--- src/rtl/mem_port_arbiter.sv ---
// Fetch / load-store arbiter in front of one single-ported memory.
// Drives a req/ack handshake and returns registered data plus stalls.
module mem_port_arbiter #(
    parameter int ADDR_WIDTH      = 32,
    parameter int DATA_WIDTH      = 32,
    parameter int MAX_DATA_STREAK = 4,
    parameter int TIMEOUT         = 255
) (
    input  logic                  Clock,
    input  logic                  Reset,
    input  logic                  FetchReq,
    input  logic [ADDR_WIDTH-1:0] FetchAddr,
    output logic                  FetchValid,
    output logic [DATA_WIDTH-1:0] FetchData,
    input  logic                  DataRE,
    input  logic                  DataWE,
    input  logic [ADDR_WIDTH-1:0] DataAddr,
    input  logic [DATA_WIDTH-1:0] DataWriteData,
    input  logic [1:0]            DataSize,
    input  logic                  DataUnsigned,
    output logic                  DataValid,
    output logic [DATA_WIDTH-1:0] DataReadData,
    output logic                  StallFetch,
    output logic                  StallData,
    output logic                  MemReq,
    output logic                  MemWE,
    output logic [ADDR_WIDTH-1:0] MemAddr,
    output logic [DATA_WIDTH-1:0] MemWriteData,
    output logic [1:0]            MemSize,
    output logic                  MemUnsigned,
    input  logic                  MemAck,
    input  logic [DATA_WIDTH-1:0] MemReadData,
    output logic                  Error
);

    localparam int SW = $clog2(MAX_DATA_STREAK + 1);
    localparam int TW = (TIMEOUT > 1) ? $clog2(TIMEOUT + 1) : 1;

    typedef enum logic [2:0] {
        IDLE,
        BUSY_F,
        BUSY_D,
        RESP_F,
        RESP_D
    } state_t;

    state_t                state_q, state_d;
    logic                  we_q, we_d;
    logic [ADDR_WIDTH-1:0] addr_q, addr_d;
    logic [DATA_WIDTH-1:0] wdata_q, wdata_d;
    logic [1:0]            size_q, size_d;
    logic                  uns_q, uns_d;
    logic [DATA_WIDTH-1:0] fdata_q, fdata_d;
    logic [DATA_WIDTH-1:0] ddata_q, ddata_d;
    logic                  error_q, error_d;
    logic [SW-1:0]         streak_q, streak_d;
    logic [TW-1:0]         tmo_q, tmo_d;

    logic data_req;
    logic fetch_forced;
    logic tmo_hit;

    // Request decode and timeout terminal count.
    always_comb begin
        data_req     = DataRE | DataWE;
        fetch_forced = FetchReq && (streak_q == SW'(MAX_DATA_STREAK));
        tmo_hit      = (TIMEOUT > 0) &&
                       (32'(tmo_q) == 32'(TIMEOUT - 1));
    end

    // Next-state, arbitration, capture and counter update.
    always_comb begin
        state_d  = state_q;
        we_d     = we_q;
        addr_d   = addr_q;
        wdata_d  = wdata_q;
        size_d   = size_q;
        uns_d    = uns_q;
        fdata_d  = fdata_q;
        ddata_d  = ddata_q;
        error_d  = error_q;
        streak_d = streak_q;
        tmo_d    = '0;
        case (state_q)
            IDLE: begin
                if (data_req && !fetch_forced) begin
                    state_d = BUSY_D;
                    we_d    = DataWE;
                    addr_d  = DataAddr;
                    wdata_d = DataWriteData;
                    size_d  = DataSize;
                    uns_d   = DataUnsigned;
                    if (!FetchReq) begin
                        streak_d = '0;
                    end else if (streak_q != SW'(MAX_DATA_STREAK)) begin
                        streak_d = streak_q + SW'(1);
                    end
                end else if (FetchReq) begin
                    state_d  = BUSY_F;
                    we_d     = 1'b0;
                    addr_d   = FetchAddr;
                    size_d   = 2'b11;
                    uns_d    = 1'b0;
                    streak_d = '0;
                end
            end
            BUSY_F, BUSY_D: begin
                if (MemAck) begin
                    state_d = (state_q == BUSY_F) ? RESP_F : RESP_D;
                    if (state_q == BUSY_F) begin
                        fdata_d = MemReadData;
                    end else if (!we_q) begin
                        ddata_d = MemReadData;
                    end
                end else if (tmo_hit) begin
                    state_d = (state_q == BUSY_F) ? RESP_F : RESP_D;
                    error_d = 1'b1;
                end else begin
                    tmo_d = tmo_q + TW'(1);
                end
            end
            RESP_F, RESP_D: begin
                state_d = IDLE;
            end
            default: begin
                state_d = IDLE;
            end
        endcase
    end

    // State and datapath registers, cleared asynchronously.
    always_ff @(posedge Clock or posedge Reset) begin
        if (Reset) begin
            state_q  <= IDLE;
            we_q     <= 1'b0;
            addr_q   <= '0;
            wdata_q  <= '0;
            size_q   <= '0;
            uns_q    <= 1'b0;
            fdata_q  <= '0;
            ddata_q  <= '0;
            error_q  <= 1'b0;
            streak_q <= '0;
            tmo_q    <= '0;
        end else begin
            state_q  <= state_d;
            we_q     <= we_d;
            addr_q   <= addr_d;
            wdata_q  <= wdata_d;
            size_q   <= size_d;
            uns_q    <= uns_d;
            fdata_q  <= fdata_d;
            ddata_q  <= ddata_d;
            error_q  <= error_d;
            streak_q <= streak_d;
            tmo_q    <= tmo_d;
        end
    end

    // Outputs decoded from state and registers; stalls follow requests.
    always_comb begin
        MemReq       = (state_q == BUSY_F) || (state_q == BUSY_D);
        FetchValid   = (state_q == RESP_F);
        DataValid    = (state_q == RESP_D);
        MemWE        = we_q;
        MemAddr      = addr_q;
        MemWriteData = wdata_q;
        MemSize      = size_q;
        MemUnsigned  = uns_q;
        FetchData    = fdata_q;
        DataReadData = ddata_q;
        Error        = error_q;
        StallFetch   = FetchReq & ~FetchValid;
        StallData    = (DataRE | DataWE) & ~DataValid;
    end

endmodule

--- config.mk ---
export PLATFORM = ihp-sg13g2
export DESIGN_NAME = mem_port_arbiter
export DESIGN_NICKNAME = d
export VERILOG_FILES = /design/src/rtl/mem_port_arbiter.sv
export SDC_FILE = /design/constraint.sdc
export NUM_CORES = 1
export LEC_CHECK = 0
export BUFFER_PORTS_ARGS = -buffer_cell sg13g2_buf_1
export CELL_PAD_IN_SITES_DETAIL_PLACEMENT = 1
export CELL_PAD_IN_SITES_GLOBAL_PLACEMENT = 1
export CORE_ASPECT_RATIO = 2
export CORE_MARGIN = 20
export CORE_UTILIZATION = 43
export DETAILED_ROUTE_END_ITERATION = 10
export HOLD_SLACK_MARGIN = 0.02
export PLACE_DENSITY_LB_ADDON = 0.05
export SKIP_CTS_REPAIR_TIMING = 1
export SLEW_MARGIN = 20
export SYNTH_ARGS = -nofsm -noshare
export SYNTH_HDL_FRONTEND = slang
export SYNTH_SLANG_ARGS = --single-unit
--- constraint.sdc ---
create_clock -name Clock -period 5.7 [get_ports Clock]
set_input_delay 1.425 -clock Clock [delete_from_list [all_inputs] [get_ports Clock]]
set_output_delay 1.425 -clock Clock [all_outputs]
set_load 0.05 [all_outputs]
==> results of run 1 <==
==> synthesized netlist by cell type (5+ instances only) <==
master    instances
a21oi_1          34
a22oi_1          34
and2_1            5
buf_16            5
buf_2            18
dfrbpq_1        147
inv_1            42
mux2_1           94
nand2_1          10
nand2b_1         34
nand4_1           5
nor2_1           18
==> cell type report <==
class,count,share of cell area [%]
timing repair buffer,330,16.1
sequential,147,48.5
clock buffer,49,10.1
clock inverter,13,0.476
inverter,42,1.54
multi-input combinational,271,23.3
==> logic make-up after synthesis <==
family / after synthesis / share of synthesized area (%)
xor+xnor: 7 / 0.889
mux: 97 / 15.4
flops: 147 / 63.0
buf+inv: 76 / 6.79
compound gates: 75 / 6.61
simple gates: 92 / 7.27
==> flip-flops by register name, summed over array words and instances, names as in the netlist <==
signal / cells
DataReadData: 32
FetchData: 32
MemAddr: 32
MemWriteData: 32
tmo_q: 8
state_q: 3
streak_q: 3
MemSize: 2
Error: 1
MemUnsigned: 1
MemWE: 1
==> stage by stage <==
stage	hold WS, ps	util, %	instance area [um2]	power, mW
final	283	57.1	14900	5.04
after global routing	295	57.1	14900	5.25
after CTS	285	57.1	14900	5.08
after detailed placement	278	51.0	13300	3.87
after global placement	282	51.0	13300	3.83
after floorplan	290	-	11400	3.50
==> final timing paths <==
path,start,endpoint,slack [ps],cells after the start
min,Error,Error,280,1
max in group asynchronous,Reset,MemAddr[0],3170,7
min in group asynchronous,Reset,MemWriteData[14],1370,2
max,FetchReq,StallFetch,2340,3
max reg2reg,state_q[2],FetchData[7],3890,7
min reg2reg,Error,Error,280,1
==> layout by cell type, fill, tap and decap left out <==
master,instances
a221oi_1,2
and2_1,5
buf_8,33
mux2_1,94
nand2_2,1
nor2_1,18
nor2b_1,3
mux2_2,3
nor2b_2,1
nand2b_1,34
nand2_1,10
nor3_2,1
nand4_1,5
o21ai_1,4
a21oi_1,34
xor2_1,4
nand3b_1,1
buf_1,330
nand3_1,4
a21o_1,1
buf_16,16
and3_1,1
nor4_2,1
nor3_1,4
inv_1,55
dfrbpq_1,147
and4_1,1
or2_1,2
xnor2_1,3
a22oi_1,34
==> worst register-to-register path, stage by stage (launching register included) <==
cell and delay, ps:
dfrbpq_1 200, buf_1 130, nor2_1 120, nand3b_1 410, buf_1 230, buf_1 200, buf_1 230, mux2_1 180
==> per-layer routing <==
| layer | up-vias | share of wire (%) | wire (um) |
|---|---|---|---|
| Metal1 | 2523 | - | - |
| Metal2 | 2199 | 48 | 13400 |
| Metal3 | 28 | 51 | 14100 |
| Metal4 | 0 | 0.53 | 148 |
| Metal5 | - | 0 | 0 |
==> power groups by stage <==
stage	logic, mW	clock network, mW	registers (mW)
5_1_grt	1.76	1.26	2.23
6_report	1.64	1.20	2.19
4_1_cts	1.67	1.22	2.20
3_3_place_gp	1.63	0	2.20
3_5_place_dp	1.66	0	2.20
2_1_floorplan	0.618	0	2.88
==> run summary, run 1 <==
==================================================================================
Status .............................................................. complete, but fails checks
Violated checks ..................................................... max-fanout violations
Cells along the critical path ....................................... buf_1, nor2b_1, buf_1
Maximum number of buffers from clock root to sink ...................            3
NetSw ...............................................................      1.68 mW
Design internal power ...............................................      3.36 mW
Number of diodes ....................................................            0
Pin count of the biggest net entering global routing ................           17
Signed area change from the synthesized netlist to the final layout .        29.9%
Proportion of power drawn by combinational gates ....................        32.6%
Core ar. ............................................................    26000 um2
#FFs+latches synth ..................................................          147
Die span in y .......................................................       271 um
Skew final ..........................................................      17.2 ps
Metal3 usage in global routing ......................................        15.5%
Synthesized net count ...............................................          631
HPWL Detailed .......................................................      22.7 mm
CP max FO ...........................................................            8
Global-route wire length before repair ..............................      41.2 mm
Inst Count DP .......................................................          790
Cell area after technology mapping ..................................    11400 um2
Power per cell area .................................................   339 nW/um2
Final setup fails ...................................................            0
Delay contributed by the slowest stage of the critical path .........       210 ps
Remaining global-route overflow .....................................            0
Rel. slew slack .....................................................        82.0%
Pins over their fanout limit ........................................            1
Synth area leaders .................................................. dfrbpq_1, mux2_1, a22oi_1
Ratio of routed vias to standard cells ..............................         5.58
Aggregate global-route resource usage ...............................        8.95%
Vias in the first global route ......................................         5565
I/O pins ............................................................          275
Fraction of Metal4 tracks used by global routing ....................           0%
Critical path endpoint category .....................................  output port
Initial antenna violation count .....................................            0
Crit path arrival time ..............................................      1930 ps
Vias after detailed routing .........................................         4750
Worst-Skew Late Latency .............................................       370 ps
Post-detailed-route wirelength per cell .............................      32.5 um
Clock Pin Slew Worst Setup and Hold Paths ...........................        20 ps
Final critical delay including setup and external delays ............      3360 ps
Final weighted congestion of routability-driven global placement ....        0.624
Worst Path Class, Setup .............................................    in -> out
Critical path's slowest cell ........................................        buf_1
Layout net count ....................................................          978
Total Negative Setup Slacks .........................................         0 ps
Total of fill cells in the finished design ..........................         1697
Crit path buf inv count .............................................            2
Filler-free cell count of the finished design .......................          852
Final hold violation count ..........................................            0
Actual slew at the worst max-slew pin ...............................       450 ps
Number of unique standard cell types used by synthesis ..............           32
Port buffer count ...................................................          274
Total number of yosys warnings ......................................            1
Total Die Area ......................................................    42000 um2
Area occupied by multi-input gates ..................................     3450 um2
TritonCTS buffer count ..............................................           49
Required time of the worst setup path ...............................      4280 ps
Leakage power .......................................................       719 nW
Clock Sinks .........................................................          147
DR DRC count ........................................................            0
Placement Rows ......................................................           60
Final Max Tran Viols ................................................            0
Max-cap violation count .............................................            0
CP dominant cell by count ...........................................        buf_1
ANT nets after route ................................................            0
Horizontal die dimension ............................................       155 um
Fraction of the yosys area taken by sequential cells ................        63.0%
Most used DFF post-synth ............................................     dfrbpq_1
GR Layer Usage Metal2 ...............................................        20.8%
Ratio of cells with drive above 1 in the final layout ...............        6.57%
Min setup slack post-route ..........................................      2340 ps
Total wire length after detailed routing ............................      27.7 mm
Tap cells ...........................................................            0
Grt peak-use layer ..................................................       Metal2
Setup repair after global routing missed its margin .................        false
Fraction of power spent switching nets ..............................        33.4%
Starting density of the core ........................................        43.9%
Total iterations of the first detailed-routing run ..................            4
Clock tree from TritonCTS ...........................................         done
H-tree Lvls .........................................................            5
Largest delay share family, worst path .............................. buffers and inverters
Maximum vdd drop ....................................................      5.07 mV
Worst hold path type ................................................   reg -> reg
Part of the total power dissipated in sequential elements ...........        43.5%
Starting DRC count in detailed routing ..............................          132
Peak Freq ...........................................................      298 MHz
Proportion of power drawn by the clock network ......................        23.9%
Gate Count Post-Synth ...............................................          494
Fraction of synthesized cell area taken by the top area cell type ...        63.0%
Pre-CTS worst setup slack ...........................................      2320 ps
Mean cell area of the mapped netlist ................................     23.1 um2
Ratio of final minimum period to clock period .......................        58.9%
Startpoint Class ....................................................    input pin
Post-synth top area cell ............................................     dfrbpq_1
Clock Root Buffer ...................................................        buf_8
Area of all sequential standard cells ...............................     7200 um2
==================================================================================
(Power assumes the default switching activity.)
==> inputs of run 2 (changes only) <==
- CORE_UTILIZATION: 43 -> 40
- clock period: 5.7 -> 3.4 ns (I/O delays scaled with it)
==> run 2 against run 1 <==
Against the previous run: the run still ends with max-fanout violations unresolved; worst hold slack better by 1.8 ps; die area is 6.0% higher; critical path depth stayed put; clock skew is 5.1 ps lower; sequential share of layout area is 0.053 points lower; power is 68% higher; first-iteration DRC count is 14% higher; largest power group unchanged.
==> run summary, run 2 (same netlist as run 1, synthesis figures left out) <==
==================================================================================
Sum of routed wire segments on Metal2 ...............................      14.3 mm
Final weighted congestion of routability-driven global placement ....        0.626
Crit path buf inv count .............................................            2
Final setup fails ...................................................            0
Die span in y .......................................................       279 um
Signed area change from the synthesized netlist to the final layout .        30.1%
Aggregate global-route resource usage ...............................        8.82%
Status .............................................................. complete, but fails checks
HPWL Detailed .......................................................      23.1 mm
I/O pins ............................................................          275
Global-route wire length before repair ..............................      43.1 mm
Pin count of the biggest net entering global routing ................           17
Worst Reg2Reg Path Length in Cells ..................................            5
Critical path origin ................................................     FetchReq
Metal4 wire length ..................................................       126 um
Number of logic stages on the critical path including buffering .....            3
Required time of the worst setup path ...............................      2550 ps
Vias in the first global route ......................................         5593
Worst hold stages ...................................................            2
Critical path endpoint category .....................................  output port
Initial antenna violation count .....................................            0
Placement Rows ......................................................           62
Actual slew at the worst max-slew pin ...............................       680 ps
Delay contributed by the slowest stage of the critical path .........       220 ps
Maximum number of buffers from clock root to sink ...................            3
Origin of the critical flop-to-flop path ............................   state_q[2]
Cells along the critical path ....................................... buf_1, nor2b_1, buf_1
Routed wire length on Metal3 ........................................      14.2 mm
Remaining global-route overflow .....................................            0
Maximum vdd drop ....................................................      5.87 mV
Clock Pin Slew Worst Setup and Hold Paths ...........................        20 ps
Total Die Area ......................................................    44500 um2
Max-cap violation count .............................................            0
Startpoint Class ....................................................    input pin
CP max FO ...........................................................            8
Final hold violation count ..........................................            0
Starting density of the core ........................................        41.0%
Power per cell area .................................................   569 nW/um2
Total iterations of the first detailed-routing run ..................            4
Clock Root Buffer ...................................................        buf_8
Vias after detailed routing .........................................         4793
Placed standard-cell area ...........................................    13300 um2
Clock Sinks .........................................................          147
Total wire length after detailed routing ............................      28.7 mm
Leakage power .......................................................       842 nW
Rel. slew slack .....................................................        72.9%
H-tree Lvls .........................................................            5
Worst hold path type ................................................   reg -> reg
Worst R2R End ....................................................... DataReadData[17]
Tap cells ...........................................................            0
Most common cell after layout, fill and taps aside ..................        buf_1
Final critical delay including setup and external delays ............      2220 ps
Port buffer count ...................................................          274
Peak Freq ...........................................................      451 MHz
CP dominant cell by count ...........................................        buf_1
Total Negative Setup Slacks .........................................         0 ps
Ratio of final minimum period to clock period .......................        65.3%
Number of diodes ....................................................            0
End point of the critical path ......................................   StallFetch
Largest delay share family, worst path .............................. buffers and inverters
Worst Path Class, Setup .............................................    in -> out
Clock tree from TritonCTS ...........................................         done
TritonCTS buffer count ..............................................           49
Violated checks ..................................................... max-fanout violations
DR DRC count ........................................................            0
Setup slack of the most critical reg-to-reg path ....................      1740 ps
Layout net count ....................................................          980
ANT nets after route ................................................            0
Crit path arrival time ..............................................      1370 ps
Worst-Skew Late Latency .............................................       370 ps
Horizontal die dimension ............................................       160 um
Ratio of routed vias to standard cells ..............................         5.61
Pins over their fanout limit ........................................            1
Starting DRC count in detailed routing ..............................          151
Core ar. ............................................................    27900 um2
Final Max Tran Viols ................................................            0
Post-detailed-route wirelength per cell .............................      33.6 um
Post-route standard cell area excluding fillers .....................    14900 um2
Critical path's slowest cell ........................................        buf_1
Setup repair after global routing missed its margin .................        false
Skew final ..........................................................      12.2 ps
Ratio of cells with drive above 1 in the final layout ...............        6.67%
Most used cells in the layout excluding fill and tap cells .......... buf_1, dfrbpq_1, mux2_1
==================================================================================
## run 2: final cells by class
| class | instances | area, um2 |
|---|---|---|
| clock buffers | 49 | 1500 |
| clock inverters | 13 | 70.8 |
| fillers | 1800 | 13000 |
| inverters | 42 | 230 |
| multi-input cells | 271 | 3450 |
| flip-flops and latches | 147 | 7200 |
| repair buffers | 332 | 2410 |
## run 2: how the worst min path moves through the flow
stage / startpoint / end
floorplan: streak_q[1] / streak_q[1]
global placement: MemAddr[28] / MemAddr[28]
detailed placement: MemUnsigned / MemUnsigned
CTS: MemUnsigned / MemUnsigned
global route: MemAddr[2] / MemAddr[2]
finish: MemUnsigned / MemUnsigned
## run 2: tightest hold or removal path, delay by kind of cell, from the launching register on
kind / cells / cell delay (ps)
and+or+nand+nor: 1 / 40
DFF: 1 / 170
AOI/OAI and AO/OA: 1 / 40
## run 2: per-layer routing
layer / track usage [%] / vias up / part of all wire, %
Metal1: - / 2519 / -
Metal2: 21.0 / 2254 / 50
Metal3: 14.9 / 20 / 50
Metal4: 0.0721 / 0 / 0.44
Metal5: 0 / - / 0
## run 2: report_power, final
part / switching, mW / internal [mW]
Combinational: 1.94 / 0.817
Clock: 0.623 / 1.41
Sequential: 0.267 / 3.40
## run 2: stage by stage
| step | cells | worst slack (ps) | utilization (%) | power [mW] | hold WS (ps) |
|---|---|---|---|---|---|
| 2_1_floorplan | 494 | 1060 | - | 5.86 | 290 |
| 3_3_place_gp | 792 | 1180 | 47.7 | 6.43 | 283 |
| 3_5_place_dp | 792 | 1090 | 47.7 | 6.48 | 290 |
| 4_1_cts | 854 | 1170 | 53.3 | 8.54 | 292 |
| 5_1_grt | 854 | 1120 | 53.3 | 8.82 | 312 |
| 6_report | 854 | 1180 | 53.3 | 8.46 | 285 |
==> inputs of run 3 (changes only) <==
- clock period: 3.4 -> 2.2 ns (I/O delays scaled with it)
==> run 3 against run 2 <==
Against the previous run: the flow still finishes with violations (max-fanout violations); sequential cell count did not move; via count increased by 0.79%; combinational power increased by 56%; sequential share of layout area down 0.30 points; sequential power is 55% higher; cell area up 0.62%; first-iteration DRC count shrank 15%; critical path depth is 2 higher; non-clock buffer count increased by 10.
==> run summary, run 3 (same netlist as run 1, synthesis figures left out) <==
==================================================================================
Violated checks ..................................................... max-fanout violations
Ratio of routed vias to standard cells ..............................         5.59
Proportion of power drawn by the clock network ......................        23.8%
Maximum number of buffers from clock root to sink ...................            3
Rel. slew slack .....................................................        83.4%
Starting DRC count in detailed routing ..............................          129
Total iterations of the first detailed-routing run ..................            4
Hold_ws .............................................................       283 ps
Min setup slack post-route ..........................................       431 ps
Peak Freq ...........................................................      565 MHz
Most used cells in the layout excluding fill and tap cells .......... buf_1, dfrbpq_1, mux2_1
Critical path endpoint category .....................................  output port
Initial antenna violation count .....................................            0
Part of the total power dissipated in sequential elements ...........        43.3%
Horizontal die dimension ............................................       160 um
Die span in y .......................................................       279 um
Post-route standard cell area excluding fillers .....................    15000 um2
Number of diodes ....................................................            0
Maximum vdd drop ....................................................      7.35 mV
Vias after detailed routing .........................................         4831
ANT nets after route ................................................            0
Global-route wire length before repair ..............................      42.6 mm
Ratio of final minimum period to clock period .......................        80.4%
Fraction of power spent switching nets ..............................        33.4%
Placed standard-cell area ...........................................    13400 um2
Final hold violation count ..........................................            0
Setup repair after global routing missed its margin .................        false
Leakage power .......................................................       834 nW
Final Max Tran Viols ................................................            0
Remaining global-route overflow .....................................            0
Signed area change from the synthesized netlist to the final layout .        30.9%
HPWL Detailed .......................................................      23.1 mm
Final critical delay including setup and external delays ............      1770 ps
Startpoint Class ....................................................    flip-flop
Pin count of the biggest net entering global routing ................           17
Aggregate global-route resource usage ...............................        8.71%
I/O pins ............................................................          275
Port buffer count ...................................................          274
Total wire length after detailed routing ............................      28.3 mm
Clock Pin Slew Worst Setup and Hold Paths ...........................        30 ps
CP max FO ...........................................................            7
Filler-free cell count of the finished design .......................          864
Final setup fails ...................................................            0
Post-detailed-route wirelength per cell .............................      32.7 um
Clock Root Buffer ...................................................        buf_8
Clock tree from TritonCTS ...........................................         done
Worst Path Class, Setup .............................................   reg -> out
Vias in the first global route ......................................         5608
Layout net count ....................................................          990
Inst Count DP .......................................................          802
Clock Sinks .........................................................          147
Total Negative Setup Slacks .........................................         0 ps
Total of fill cells in the finished design ..........................         1813
DR DRC count ........................................................            0
Worst hold path type ................................................   reg -> reg
Pins over their fanout limit ........................................            1
Proportion of power drawn by combinational gates ....................        32.8%
Final weighted congestion of routability-driven global placement ....        0.646
Crit path arrival time ..............................................      1220 ps
Ratio of cells with drive above 1 in the final layout ...............        7.52%
Design internal power ...............................................      8.72 mW
Total Die Area ......................................................    44500 um2
Worst-Skew Late Latency .............................................       370 ps
Core ar. ............................................................    27900 um2
Pre-CTS worst setup slack ...........................................       318 ps
Max-cap violation count .............................................            0
Placement Rows ......................................................           62
Actual slew at the worst max-slew pin ...............................       415 ps
TritonCTS buffer count ..............................................           49
Most common cell after layout, fill and taps aside ..................        buf_1
Required time of the worst setup path ...............................      1650 ps
Power per cell area .................................................   875 nW/um2
H-tree Lvls .........................................................            5
Tap cells ...........................................................            0
Starting density of the core ........................................        41.0%
Skew final ..........................................................      9.81 ps
NetSw ...............................................................      4.38 mW
Status .............................................................. complete, but fails checks
==================================================================================
[run 3: cell types whose count changed in the layout (fill, tap and decap cells not counted)]
cell	before	now
buf_4	0	1
buf_1	332	334
buf_2	0	7
[run 3: final timing paths]
kind                            start          endpoint  slack [ps]  cells past startpoint
max in group asynchronous       Reset  DataReadData[30]        1180                      5
setup / recovery           state_q[1]         StallData         430                      5
hold / removal                  Error             Error         280                      1
min in group asynchronous       Reset       MemAddr[23]         460                      2
setup reg to reg           state_q[2]  MemWriteData[29]         730                      6
hold reg to reg                 Error             Error         280                      1
[run 3: through the flow]
stage                     total power, mW  util (%)
after floorplan                      9.05         -
after global placement               9.95      48.0
after detailed placement             10.1      48.0
after CTS                            13.2      53.6
after global routing                 13.7      53.6
final                                13.1      53.6
[run 3: cell type report]
type	count	area (um2)	area share [%]
multi-input cells	271	3450	23.1
clock buffers	49	1500	10.1
inverters	42	230	1.54
flip-flops and latches	147	7200	48.1
repair buffers	342	2500	16.7
clock inverters	13	70.8	0.473
[run 3: per-layer routing]
metal   routed length, um  up-vias  global-route usage [%]  share of wire (%)
Metal1                  -     2539                       -                  -
Metal2              13700     2270                    20.1                 48
Metal3              14500       22                    15.2                 51
Metal4                105        0                       0               0.37
Metal5                  0        -                       0                  0
[run 3: power by group through the flow]
stage | clock network [mW] | registers, mW | logic (mW)
floorplan | 0 | 7.45 | 1.60
global placement | 0 | 5.70 | 4.25
detailed placement | 0 | 5.71 | 4.35
CTS | 3.16 | 5.70 | 4.36
global route | 3.29 | 5.79 | 4.58
finish | 3.12 | 5.68 | 4.30
[run 3: worst max-delay path, cell delays in order (launching register included)]
cell,delay (ps)
dfrbpq_1,190
buf_1,170
nor2_1,80
and2_1,100
nor2_1,80
buf_1,240
